--- config.mk ---
export PLATFORM = ihp-sg13g2
export DESIGN_NAME = bitplane_serializer
export DESIGN_NICKNAME = d
export VERILOG_FILES = /design/src/rtl/bitplane_serializer.sv
export SDC_FILE = /design/constraint.sdc
export NUM_CORES = 1
export LEC_CHECK = 0
export BUFFER_PORTS_ARGS = -buffer_cell sg13g2_buf_2
export CAP_MARGIN = 10
export CORE_MARGIN = 20
export CORE_UTILIZATION = 25
export DETAILED_ROUTE_END_ITERATION = 10
export GPL_TIMING_DRIVEN = 0
export SYNTH_ARGS = -nofsm -noshare
export SYNTH_HDL_FRONTEND = slang
export SYNTH_SLANG_ARGS = --single-unit
--- constraint.sdc ---
create_clock -name clk -period 1.2 [get_ports clk]
set_input_delay 0.12 -clock clk [delete_from_list [all_inputs] [get_ports clk]]
set_output_delay 0.12 -clock clk [all_outputs]
set_load 0.01 [all_outputs]
--- src/rtl/bitplane_serializer.sv ---
// ---------------------------------------------------------------------------
// bitplane_serializer
//
// Read side of the operand register file. A whole vector of VEC_LENGTH words
// (DATA_WIDTH bits each) is taken in one handshake and emitted to the
// bit-serial PE array one bit-plane per cycle, MSB (sign) plane first.
// An active/pending pair of vector registers lets the next vector load while
// the current one is still shifting out. With SKIP_ZERO = 1, planes whose bits
// are all zero are not emitted; an all-zero vector still emits one plane.
//
// Ports:
//   clk, reset       clock, synchronous active-high reset
//   in_data          VEC_LENGTH x DATA_WIDTH vector from the register file
//   in_valid         in_data is valid
//   in_ready         a vector can be accepted (pending slot is free)
//   out_plane        bit j = bit out_idx of word j of the active vector
//   out_idx          bit position carried by out_plane
//   out_first        first emitted plane of a vector
//   out_last         final emitted plane of a vector
//   out_valid        out_* fields are valid
//   out_ready        consumer takes the plane this cycle
//   busy             an active or pending vector is held
// ---------------------------------------------------------------------------
module bitplane_serializer #(
    parameter int DATA_WIDTH = 8,
    parameter int VEC_LENGTH = 8,
    parameter int SKIP_ZERO  = 0
) (
    input  logic                          clk,
    input  logic                          reset,
    input  logic [DATA_WIDTH-1:0]         in_data [VEC_LENGTH-1:0],
    input  logic                          in_valid,
    output logic                          in_ready,
    output logic [VEC_LENGTH-1:0]         out_plane,
    output logic [$clog2(DATA_WIDTH)-1:0] out_idx,
    output logic                          out_first,
    output logic                          out_last,
    output logic                          out_valid,
    input  logic                          out_ready,
    output logic                          busy
);

    localparam int IW = $clog2(DATA_WIDTH);

    logic [DATA_WIDTH-1:0] active_reg  [VEC_LENGTH-1:0];
    logic [DATA_WIDTH-1:0] pending_reg [VEC_LENGTH-1:0];
    logic                  active_valid_reg;
    logic                  pending_valid_reg;
    logic [IW-1:0]         counter_reg;
    logic                  first_reg;

    // Per-plane "any bit set" masks for each place a vector can come from.
    logic [DATA_WIDTH-1:0] nz_active;
    logic [DATA_WIDTH-1:0] nz_pending;
    logic [DATA_WIDTH-1:0] nz_in;
    logic [VEC_LENGTH-1:0] plane_bits;

    logic          next_found;
    logic [IW-1:0] next_idx;
    logic          last;
    logic [IW-1:0] step_idx;

    logic xfer;
    logic retire;
    logic accept;
    logic load_active;
    logic load_pending;
    logic promote;

    // Highest set plane of a mask, 0 when the mask is empty.
    function automatic logic [IW-1:0] top_plane(input logic [DATA_WIDTH-1:0] mask);
        logic [IW-1:0] top;
        top = '0;
        for (int b = 0; b < DATA_WIDTH; b++) begin
            if (mask[b]) begin
                top = IW'(b);
            end
        end
        return top;
    endfunction

    // Counter value for a freshly loaded vector.
    function automatic logic [IW-1:0] start_index(input logic [DATA_WIDTH-1:0] mask);
        logic [IW-1:0] idx;
        if (SKIP_ZERO != 0) begin
            idx = top_plane(mask);
        end else begin
            idx = IW'(DATA_WIDTH - 1);
        end
        return idx;
    endfunction

    generate
        for (genvar gi = 0; gi < DATA_WIDTH; gi++) begin : g_plane
            logic [VEC_LENGTH-1:0] col_active;
            logic [VEC_LENGTH-1:0] col_pending;
            logic [VEC_LENGTH-1:0] col_in;
            for (genvar gj = 0; gj < VEC_LENGTH; gj++) begin : g_word
                assign col_active[gj]  = active_reg[gj][gi];
                assign col_pending[gj] = pending_reg[gj][gi];
                assign col_in[gj]      = in_data[gj][gi];
            end
            assign nz_active[gi]  = |col_active;
            assign nz_pending[gi] = |col_pending;
            assign nz_in[gi]      = |col_in;
        end

        for (genvar gi = 0; gi < VEC_LENGTH; gi++) begin : g_out
            assign plane_bits[gi] = active_reg[gi][counter_reg];
        end
    endgenerate

    // Priority encoder: highest nonzero plane strictly below the counter.
    // Ascending scan so the highest qualifying plane is the one that sticks.
    always_comb begin
        next_found = 1'b0;
        next_idx   = '0;
        for (int b = 0; b < DATA_WIDTH; b++) begin
            if (nz_active[b] && (b < int'(counter_reg))) begin
                next_found = 1'b1;
                next_idx   = IW'(b);
            end
        end
    end

    always_comb begin
        last     = 1'b0;
        step_idx = '0;
        if (SKIP_ZERO != 0) begin
            last     = !next_found;
            step_idx = next_idx;
        end else begin
            last     = (counter_reg == '0);
            step_idx = counter_reg - 1'b1;
        end
    end

    assign xfer   = active_valid_reg && out_ready;
    assign retire = xfer && last;
    assign accept = in_valid && in_ready;

    // The pending slot only fills while the active vector keeps going; a
    // retiring active with an empty pending slot takes the new vector directly.
    assign load_active  = accept && (!active_valid_reg || (retire && !pending_valid_reg));
    assign load_pending = accept && active_valid_reg && !retire;
    assign promote      = retire && pending_valid_reg;

    always_ff @(posedge clk) begin
        if (reset) begin
            active_valid_reg  <= 1'b0;
            pending_valid_reg <= 1'b0;
            counter_reg       <= IW'(DATA_WIDTH - 1);
            first_reg         <= 1'b0;
        end else begin
            if (promote) begin
                active_valid_reg <= 1'b1;
                counter_reg      <= start_index(nz_pending);
                first_reg        <= 1'b1;
            end else if (load_active) begin
                active_valid_reg <= 1'b1;
                counter_reg      <= start_index(nz_in);
                first_reg        <= 1'b1;
            end else if (retire) begin
                active_valid_reg <= 1'b0;
            end else if (xfer) begin
                counter_reg <= step_idx;
                first_reg   <= 1'b0;
            end

            // in_ready is low whenever pending is full, so a promote and a
            // pending load never coincide.
            if (load_pending) begin
                pending_valid_reg <= 1'b1;
            end else if (promote) begin
                pending_valid_reg <= 1'b0;
            end
        end
    end

    // Vector storage needs no reset: every use is qualified by a valid flag.
    always_ff @(posedge clk) begin
        if (promote) begin
            active_reg <= pending_reg;
        end else if (load_active) begin
            active_reg <= in_data;
        end
        if (load_pending) begin
            pending_reg <= in_data;
        end
    end

    assign in_ready  = !pending_valid_reg;
    assign busy      = active_valid_reg || pending_valid_reg;
    assign out_valid = active_valid_reg;
    assign out_plane = active_valid_reg ? plane_bits : '0;
    assign out_idx   = active_valid_reg ? counter_reg : '0;
    assign out_first = active_valid_reg && first_reg;
    assign out_last  = active_valid_reg && last;

endmodule
==> results.py, run 1 <==
metrics = {
    "status": {
        "status": "finished, violations left",
        "violations": "max-fanout violations, negative setup slack",
    },
    "global_route": {
        "grt_util_metal3_pct": 9.67,
        "use_metal4_pct": 0.226,
        "first_global_vias": 6790,
        "grt_pass1_wl_mm": 50.0,
        "busiest_layer": "Metal2",
        "overflow": 0,
        "use_metal2_pct": 15.1,
        "antenna_found_initial": 0,
        "grtUsageTotal_pct": 6.11,
        "grt_max_degree": 17,
    },
    "finish": {
        "syn_to_final_growth_pct": 49.5,
        "drive_above_1_share_pct": 25.3,
        "fin_util_pct": 37.9,
        "fin_nets": 1225,
        "final_cell_area_sq_um": 19700,
        "fillers": 3173,
        "num_antenna_cells": 0,
    },
    "synthesis": {
        "yosys_warnings": 1,
        "synth-simple-area-share_pct": 10.8,
        "synth-compound-area-share_pct": 15.3,
        "syn-instance-count": 730,
        "synthDistinctLibCells": 27,
        "muxShareOfSynthArea_pct": 13.4,
        "syn_avg_cell_area_sq_um": 18.0,
        "yosys-top-cells-area": "dfrbpq_1 (50%), a21oi_1 (9.7%), mux2_1 (8.8%)",
        "yosysMostFrequentCell": "a21oi_1",
        "synth.largest_area_cell": "dfrbpq_1",
        "synth_seq_area_share_pct": 49.8,
        "synth_comb_area_leader": "compound AO/OA/AOI/OAI gates",
        "ys_top_cells_by_count": "a21oi_1 (141), dfrbpq_1 (134), nor2_1 (71)",
        "synth.top_cell.area_share_pct": 49.8,
        "synth_seq_cells": 134,
        "synth_ff_type": "dfrbpq_1",
        "synth_xor_xnor_area_share_pct": 0,
        "syn_area_sq_um": 13200,
    },
    "timing": {
        "setup_viol": 134,
        "worst_slew_pin_slew_ns": 0.214,
        "finalHoldViolations": 0,
        "drv_slew": 0,
        "skew_ns": 0.0127,
        "slew-limit-headroom_pct": 91.5,
        "finalCritPeriodShare_pct": 125,
        "max_freq_mhz": 668,
        "fanout_violations": 1,
        "period_needed_ns": 1.50,
        "rsz0062_at_grt": "true",
        "setup_slack_ns": -0.297,
    },
    "pwr": {
        "power_mw": 15.1,
        "ir_drop_mv": 12.7,
        "cellLeakagePower_nw": 2190,
        "p_per_area_nw_per_um2": 768,
    },
    "worst_setup_path": {
        "crit_start": "counter_reg[0]$_SDFFE_PP1P_",
        "crit_path_start_kind": "register",
        "cp.arrival_ns": 1.38,
        "r2r_start": "counter_reg[0]$_SDFFE_PP1P_",
        "endpoint_kind": "output pin",
        "worstPathRequired_ns": 1.08,
        "crit_type": "reg -> out",
        "crit_fanout": 8,
    },
    "placed_design": {
        "place.gp.congestion": 0.498,
        "placed_area_sq_um": 15400,
        "io_buffers": 83,
        "dp_hpwl_mm": 24.6,
        "dpl_worst_slack_ns": -1.02,
    },
    "hold_path": {
        "hp-class": "in -> reg",
        "hold_start": "out_ready",
    },
    "floorplanning": {
        "die_h_um": 270,
        "start_util_pct": 25.4,
        "rows": 60,
        "top_level_ports": 84,
        "core_sq_um": 51900,
        "fp.dieW_um": 270,
        "taps": 0,
        "die-area_sq_um": 72700,
    },
    "clock_network": {
        "htree_levels": 5,
        "numCtsBuffers": 49,
        "cts_buffer_depth": 3,
        "clk_pin_slew_ns": 0.03,
        "clock-sinks": 134,
        "clk_latency_ns": 0.37,
        "cts_tree": "done",
        "ctsRootBufferMaster": "buf_8",
    },
    "detailed_routing": {
        "drt_iter0_drc": 416,
        "drc": 0,
        "metal3WireLength_mm": 14.7,
        "metal2Wirelength_mm": 17.4,
        "wl_mm": 33.4,
        "via_per_inst": 5.64,
        "vias": 6545,
        "drt_first_pass_iters": 5,
        "metal4WireLength_mm": 1.27,
        "wire_per_inst_um": 28.8,
        "ant_nets": 0,
    },
    "job": {
        "maxCapViolations": 0,
    },
}
cells in the final DEF, fill, tap and decap left out, types with 30 or more instances in the layout:
cell type / Yosys / final
mux2_1: 64 / 64
inv_1: 67 / 73
buf_2: 25 / 115
buf_16: 7 / 41
tiehi: 1 / 134
a22oi_1: 64 / 64
nor2_1: 71 / 62
dfrbpq_1: 134 / 131
dlygate4sd3_1: 0 / 66
buf_1: 13 / 33
buf_4: 17 / 30
buf_8: 6 / 75
a21oi_1: 141 / 129
and2_1: 68 / 68
power by group:
part           internal, mW  switching [mW]
clock network          3.96            1.69
registers              7.17           0.313
logic                  1.20           0.794
total                  12.3            2.79
path summary, 6_finish.rpt:
kind,end,slack [ns],depth (start not counted)
worst max-delay path,out_idx[0],-0.30,11
worst min register to register,first_reg$_SDFFE_PP0P_,0.30,2
worst max register to register,active_reg[22]$_DFFE_PP_,-0.17,10
worst min-delay path,first_reg$_SDFFE_PP0P_,0.08,4
worst max-delay path, stage by stage, from the launching register on:
cell and delay, ns:
dfrbpq_2 0.19, buf_8 0.08, buf_16 0.07, buf_16 0.07, buf_16 0.08, buf_1 0.08, buf_8 0.08, buf_8 0.07
buf_8 0.07, buf_8 0.07, and2_1 0.07, buf_2 0.08
layer usage:
layer,share of wire (%),up-vias
Metal4,3.8,5
Metal3,44,182
Metal1,-,3369
Metal2,52,2989
Metal5,0.22,-
cell type report:
type | instances | area [sq um] | share of cell area (%)
Sequential cell | 134 | 6570 | 33.3
Multi-Input combinational cell | 459 | 5320 | 27.0
Timing Repair Buffer | 248 | 3820 | 19.4
Clock buffer | 49 | 1500 | 7.63
Buffer | 63 | 1100 | 5.58
Tie cell | 134 | 973 | 4.94
Inverter | 68 | 383 | 1.94
Clock inverter | 6 | 32.7 | 0.166
metrics by stage:
step / hold slack (ns) / setup TNS (ns) / std cells
finish: 0.0825 / -14.82 / 1161
global route: 0.0810 / -25.34 / 1161
CTS: 0.0473 / -11.63 / 1158
detailed placement: 0.257 / -80.84 / 1009
global placement: 0.251 / -1.16 / 946
floorplan: 0.173 / 0 / 863
logic make-up (layout without fill, tap and decap cells):
| logic type | after synthesis | count (layout) |
|---|---|---|
| simple gates | 170 | 170 |
| other cells | 1 | 134 |
| compound gates | 209 | 209 |
| mux | 80 | 80 |
| buf+inv | 136 | 434 |
| flops | 134 | 134 |
what timing repair did:
item,CTS,global route
pin swaps,6,5
setup endpoints to repair,144,145
endpoints found under the hold margin,70,0
hold buffers,66,0
cloned,0,0
gates resized for setup,204,25
setup buffers,33,5
Power figures use the tool's default switching activity.
==> run 2, diff against run 1 <==
--- a/config.mk
+++ b/config.mk
@@ -5,12 +5,13 @@
 export SDC_FILE = /design/constraint.sdc
 export NUM_CORES = 1
 export LEC_CHECK = 0
-export BUFFER_PORTS_ARGS = -buffer_cell sg13g2_buf_2
+export BUFFER_PORTS_ARGS = -buffer_cell sg13g2_buf_1
 export CAP_MARGIN = 10
 export CORE_MARGIN = 20
-export CORE_UTILIZATION = 25
+export CORE_UTILIZATION = 55
 export DETAILED_ROUTE_END_ITERATION = 10
 export GPL_TIMING_DRIVEN = 0
+export PLACE_DENSITY = 0.77
 export SYNTH_ARGS = -nofsm -noshare
 export SYNTH_HDL_FRONTEND = slang
 export SYNTH_SLANG_ARGS = --single-unit
==> run 2 against run 1 <==
The flow still finishes with violations (max-fanout violations, negative setup slack). Critical path depth fell by 3. Cell count rose by 1.2%. Largest power group unchanged. Die area fell by 48%. Combinational power rose by 22%. Sequential power rose by 3%. Clock skew rose by 0.0034 ns. Sequential cell count did not move. Clock-buffer cell count did not move. Critical path type unchanged. Fmax fell by 3.5%. Via count rose by 29%. Wire length rose by 51%. Sequential share of layout area fell by 2.4 points.
==> results.py, run 2 (synthesis results as in run 1) <==
metrics = {
    "status": {
        "status": "finished, violations left",
        "violations": "max-fanout violations, negative setup slack",
    },
    "global_route": {
        "overflow": 0,
        "grtUsageTotal_pct": 14.5,
        "grt_max_degree": 17,
        "first_global_vias": 7626,
        "grt_pass1_wl_mm": 61.6,
        "antenna_found_initial": 0,
    },
    "worst_setup_path": {
        "rr_worst_depth": 10,
        "cp.arrival_ns": 1.43,
        "crit_type": "reg -> out",
        "r2r_slack_ns": -0.20,
        "rr_endpoint": "g_plane[7].col_pending[3]$_DFFE_PP_",
        "worstPathRequired_ns": 1.08,
        "crit_path_start_kind": "register",
        "r2r_start": "counter_reg[0]$_SDFFE_PP1P_",
        "crit_fanout": 8,
        "endpoint_kind": "output pin",
    },
    "timing": {
        "max_freq_mhz": 644,
        "setup_viol": 139,
        "period_needed_ns": 1.55,
        "worst_slew_pin_slew_ns": 0.239,
        "rsz0062_at_grt": "true",
        "fanout_violations": 1,
        "finalCritPeriodShare_pct": 129,
        "setup_slack_ns": -0.352,
        "finalHoldViolations": 0,
        "drv_slew": 0,
        "tns_ns": -18.59,
        "skew_ns": 0.0160,
        "slew-limit-headroom_pct": 90.5,
    },
    "floorplanning": {
        "top_level_ports": 84,
        "start_util_pct": 56.4,
        "die-area_sq_um": 37900,
        "fp.dieW_um": 195,
        "rows": 40,
        "core_sq_um": 23400,
        "taps": 0,
        "die_h_um": 195,
    },
    "finish": {
        "num_antenna_cells": 0,
        "layoutNonFillerInstCount": 1175,
        "final_cell_mix": "tiehi (134), dfrbpq_1 (131), buf_1 (101)",
        "syn_to_final_growth_pct": 61.3,
        "drive_above_1_share_pct": 29.3,
        "fin_util_pct": 91.0,
        "final_common_cell": "tiehi",
        "fin_nets": 1239,
    },
    "pwr": {
        "p_per_area_nw_per_um2": 755,
        "ir_drop_mv": 10.9,
        "switching_power_mw": 3.61,
        "seqPwrFrac_pct": 48.0,
        "internal-power_mw": 12.4,
        "power.share.switching_pct": 22.5,
        "power_mw": 16.0,
        "power_frac_comb_pct": 15.2,
        "clockPowerShare_pct": 36.9,
        "cellLeakagePower_nw": 427,
    },
    "detailed_routing": {
        "metal2Wirelength_mm": 23.2,
        "metal4WireLength_mm": 8.72,
        "via_per_inst": 7.20,
        "routed.top_layer": "Metal5",
        "ant_nets": 0,
        "drc": 0,
        "wl_mm": 50.5,
        "drt_first_pass_iters": 5,
        "metal3WireLength_mm": 18.4,
        "wire_per_inst_um": 43.0,
        "vias": 8459,
        "drt_iter0_drc": 846,
    },
    "clock_network": {
        "clk_pin_slew_ns": 0.03,
        "ctsRootBufferMaster": "buf_8",
        "htree_levels": 5,
        "clk_latency_ns": 0.38,
        "cts_tree": "done",
        "clock-sinks": 134,
        "numCtsBuffers": 49,
        "cts_buffer_depth": 3,
    },
    "hold_path": {
        "whs_path_depth": 4,
        "hp-class": "in -> reg",
        "hold_start": "in_valid",
        "min_to": "pending_valid_reg$_SDFFE_PP0P_",
    },
    "placed_design": {
        "dp.cells": 1009,
        "place.gp.congestion": 0.528,
        "dp_hpwl_mm": 21.5,
        "io_buffers": 83,
    },
    "job": {
        "maxCapViolations": 0,
    },
}
-- run 2: final cells by class --
class                   instances  area (sq um)
plain buffers                  57          1220
clock buffers                  49          1500
clock inverters                 6          32.7
fillers                       457          2110
inverters                      68           376
multi-input cells             459          5780
flip-flops and latches        134          6570
tie cells                     134           973
repair buffers                268          4800
-- run 2: layer usage --
metal	vias up	GRT usage [%]
Metal1	3391	-
Metal2	4129	38.8
Metal3	901	19.1
Metal4	38	2.64
Metal5	-	0.0273
-- run 2: repair_timing --
| action | in CTS | in global routing |
|---|---|---|
| gates cloned | 0 | 0 |
| hold buffers | 65 | 0 |
| hold endpoints to repair | 66 | 0 |
| setup endpoints to repair | 144 | 146 |
| setup buffers | 35 | 28 |
| pin swaps | 11 | 33 |
| gates resized for setup | 326 | 106 |
-- run 2: critical path, stage by stage, from the launching register on --
cell and delay (ns):
dfrbpq_2 0.20, buf_8 0.09, buf_16 0.08, buf_16 0.07
buf_16 0.08, mux4_1 0.25, nand2_2 0.08, a21oi_2 0.10
buf_2 0.11
-- run 2: how the worst max path moves through the flow --
stage / from / to / slack [ns]
after detailed placement: counter_reg[2]$_SDFFE_PP1P_ / g_plane[3].col_pending[2]$_DFFE_PP_ / -0.95
after global placement: counter_reg[0]$_SDFFE_PP1P_ / out_plane[4] / -0.09
after CTS: counter_reg[0]$_SDFFE_PP1P_ / out_plane[0] / -0.26
final: counter_reg[0]$_SDFFE_PP1P_ / out_plane[0] / -0.35
after floorplan: counter_reg[2]$_SDFFE_PP1P_ / g_plane[0].col_pending[0]$_DFFE_PP_ / 0.13
after global routing: counter_reg[0]$_SDFFE_PP1P_ / out_plane[4] / -0.39
-- run 2: power groups by stage --
stage               Combinational (mW)  Clock [mW]  Sequential (mW)
floorplan                         1.16           0             7.41
global placement                  1.41           0             7.49
detailed placement                1.51           0             7.53
CTS                               1.95        5.63             7.54
global route                      2.54        6.05             7.72
finish                            2.43        5.91             7.69
-- run 2: metrics by stage --
stage,hold WS [ns],cell area (sq um),setup WS (ns)
after floorplan,0.173,14100,0.125
after global placement,0.264,14700,-0.0947
after detailed placement,0.291,15200,-0.951
after CTS,0.0122,20400,-0.262
after global routing,0.116,21300,-0.392
final,0.132,21300,-0.352
==> run 3, diff against run 2 <==
--- a/config.mk
+++ b/config.mk
@@ -12,6 +12,7 @@
 export DETAILED_ROUTE_END_ITERATION = 10
 export GPL_TIMING_DRIVEN = 0
 export PLACE_DENSITY = 0.77
+export SETUP_SLACK_MARGIN = 0.1
 export SYNTH_ARGS = -nofsm -noshare
 export SYNTH_HDL_FRONTEND = slang
 export SYNTH_SLANG_ARGS = --single-unit
==> run 3 against run 2 <==
The flow still finishes with violations (max-fanout violations, negative setup slack). First-iteration DRC count grew 41%. Sequential share of layout area shrank 0.15 points. Critical path depth is the same. Global-route usage shrank 0.51 points. Cell area grew 0.48%. Fmax grew 1.2%. Total power is essentially flat. Critical endpoint is now out_plane[4]. Largest cell class unchanged.
==> results.py, run 3 (synthesis results as in run 1) <==
metrics = {
    "status": {
        "status": "finished, violations left",
        "violations": "max-fanout violations, negative setup slack",
    },
    "clock_network": {
        "numCtsBuffers": 49,
        "clk_pin_slew_ns": 0.03,
        "ctsRootBufferMaster": "buf_8",
        "cts_tree": "done",
        "cts_buffer_depth": 3,
        "clk_latency_ns": 0.38,
        "clock-sinks": 134,
        "htree_levels": 5,
    },
    "placed_design": {
        "dp_hpwl_mm": 21.5,
        "io_buffers": 83,
        "placed_area_sq_um": 15200,
        "place.gp.congestion": 0.528,
    },
    "worst_setup_path": {
        "crit_type": "reg -> out",
        "cp.arrival_ns": 1.41,
        "max_stage_delay_ns": 0.23,
        "crit_path_start_kind": "register",
        "cp_slowest_cell": "mux4_1",
        "crit_fanout": 8,
        "endpoint_kind": "output pin",
        "cp_common_cell": "buf_16",
        "worstPathRequired_ns": 1.08,
        "path_cells": "buf_8 -> buf_16 -> buf_16 -> buf_16 -> mux4_1 -> nand2_2 -> a21oi_2 -> buf_2",
    },
    "timing": {
        "period_needed_ns": 1.53,
        "slew-limit-headroom_pct": 90.8,
        "max_freq_mhz": 652,
        "rsz0062_at_grt": "true",
        "finalHoldViolations": 0,
        "fanout_violations": 1,
        "drv_slew": 0,
        "setup_slack_ns": -0.333,
        "setup_viol": 143,
        "skew_ns": 0.0141,
        "finalCritPeriodShare_pct": 128,
        "worst_slew_pin_slew_ns": 0.231,
    },
    "global_route": {
        "grtUsageTotal_pct": 14.0,
        "grt_max_degree": 17,
        "grt_pass1_wl_mm": 59.7,
        "use_metal4_pct": 2.11,
        "overflow": 0,
        "busiest_layer": "Metal2",
        "use_metal2_pct": 37.4,
        "antenna_found_initial": 0,
        "first_global_vias": 7547,
        "grt_util_metal3_pct": 18.9,
    },
    "finish": {
        "multi_input_area_sq_um": 5800,
        "fillers": 424,
        "fin_util_pct": 91.4,
        "final_cell_area_sq_um": 21400,
        "drive_above_1_share_pct": 29.6,
        "syn_to_final_growth_pct": 62.1,
        "final_common_cell": "tiehi",
        "num_antenna_cells": 0,
        "fin_nets": 1247,
        "final_cell_mix": "tiehi (134), dfrbpq_1 (131), buf_1 (107)",
        "layout.area.seq_sq_um": 6570,
    },
    "detailed_routing": {
        "wire_per_inst_um": 42.8,
        "wl_mm": 50.6,
        "drc": 0,
        "drt_first_pass_iters": 5,
        "ant_nets": 0,
        "via_per_inst": 7.21,
        "vias": 8531,
        "drt_iter0_drc": 1191,
    },
    "pwr": {
        "power_mw": 16.1,
        "ir_drop_mv": 15.6,
        "p_per_area_nw_per_um2": 752,
        "cellLeakagePower_nw": 429,
    },
    "hold_path": {
        "hp-class": "in -> reg",
    },
    "floorplanning": {
        "top_level_ports": 84,
        "core_sq_um": 23400,
        "die-area_sq_um": 37900,
        "rows": 40,
        "taps": 0,
        "die_h_um": 195,
        "start_util_pct": 56.4,
        "fp.dieW_um": 195,
    },
    "job": {
        "maxCapViolations": 0,
    },
}
## run 3: changes by cell type in the layout (fill, tap and decap cells not counted), moves of 5 or more
cell,change
buf_1,+6
buf_2,+10
buf_8,-10
buf_16,+5
## run 3: repair_timing
| action | CTS | global route |
|---|---|---|
| gates resized for setup | 310 | 100 |
| pin swaps | 8 | 17 |
| hold buffers | 65 | 0 |
| setup buffers | 27 | 27 |
| setup endpoints to repair | 145 | 148 |
| endpoints found under the hold margin | 66 | 0 |
| cloned | 0 | 0 |
## run 3: worst max-delay path, delay by kind of cell, from the launching register on
family	cells	cell delay (ns)
compound gates	1	0.11
buf+inv	5	0.42
flops	1	0.20
mux	1	0.23
simple gates	1	0.07
## run 3: area by class of cell
class	instances	area share (%)
repair buffers	265	20.7
clock buffers	49	7.04
clock inverters	6	0.153
inverters	68	1.76
plain buffers	68	7.89
flip-flops and latches	134	30.8
tie cells	134	4.55
multi-input cells	459	27.2
## run 3: routing by layer
layer   routed length [um]  share of wire (%)
Metal2               23000                 45
Metal3               18200                 36
Metal4                9290                 18
Metal5                 166               0.33
## run 3: path summary, 6_finish.rpt
| check | slack, ns | depth (start not counted) | startpoint | to |
|---|---|---|---|---|
| worst max register to register | -0.27 | 11 | counter_reg[0]$_SDFFE_PP1P_ | active_reg[38]$_DFFE_PP_ |
| worst min register to register | 0.31 | 2 | g_plane[7].col_pending[0]$_DFFE_PP_ | active_reg[7]$_DFFE_PP_ |
| worst max-delay path | -0.33 | 8 | counter_reg[0]$_SDFFE_PP1P_ | out_plane[4] |
| worst min-delay path | 0.05 | 4 | in_valid | pending_valid_reg$_SDFFE_PP0P_ |
## run 3: where the power goes
group	internal, mW	switching, mW	total, mW
Combinational	1.28	1.16	2.44
Clock	3.97	1.95	5.92
Sequential	7.18	0.512	7.69
Total	12.4	3.62	16.1
## run 3: stage by stage
stage / TNS (ns) / hold WS [ns] / std cells / worst slack (ns)
floorplan: 0 / 0.173 / 863 / 0.125
global placement: -0.644 / 0.264 / 946 / -0.0947
detailed placement: -79.94 / 0.291 / 1009 / -0.951
CTS: -9.57 / 0.0123 / 1156 / -0.262
global route: -32.72 / 0.0521 / 1183 / -0.381
finish: -27.56 / 0.0541 / 1183 / -0.333
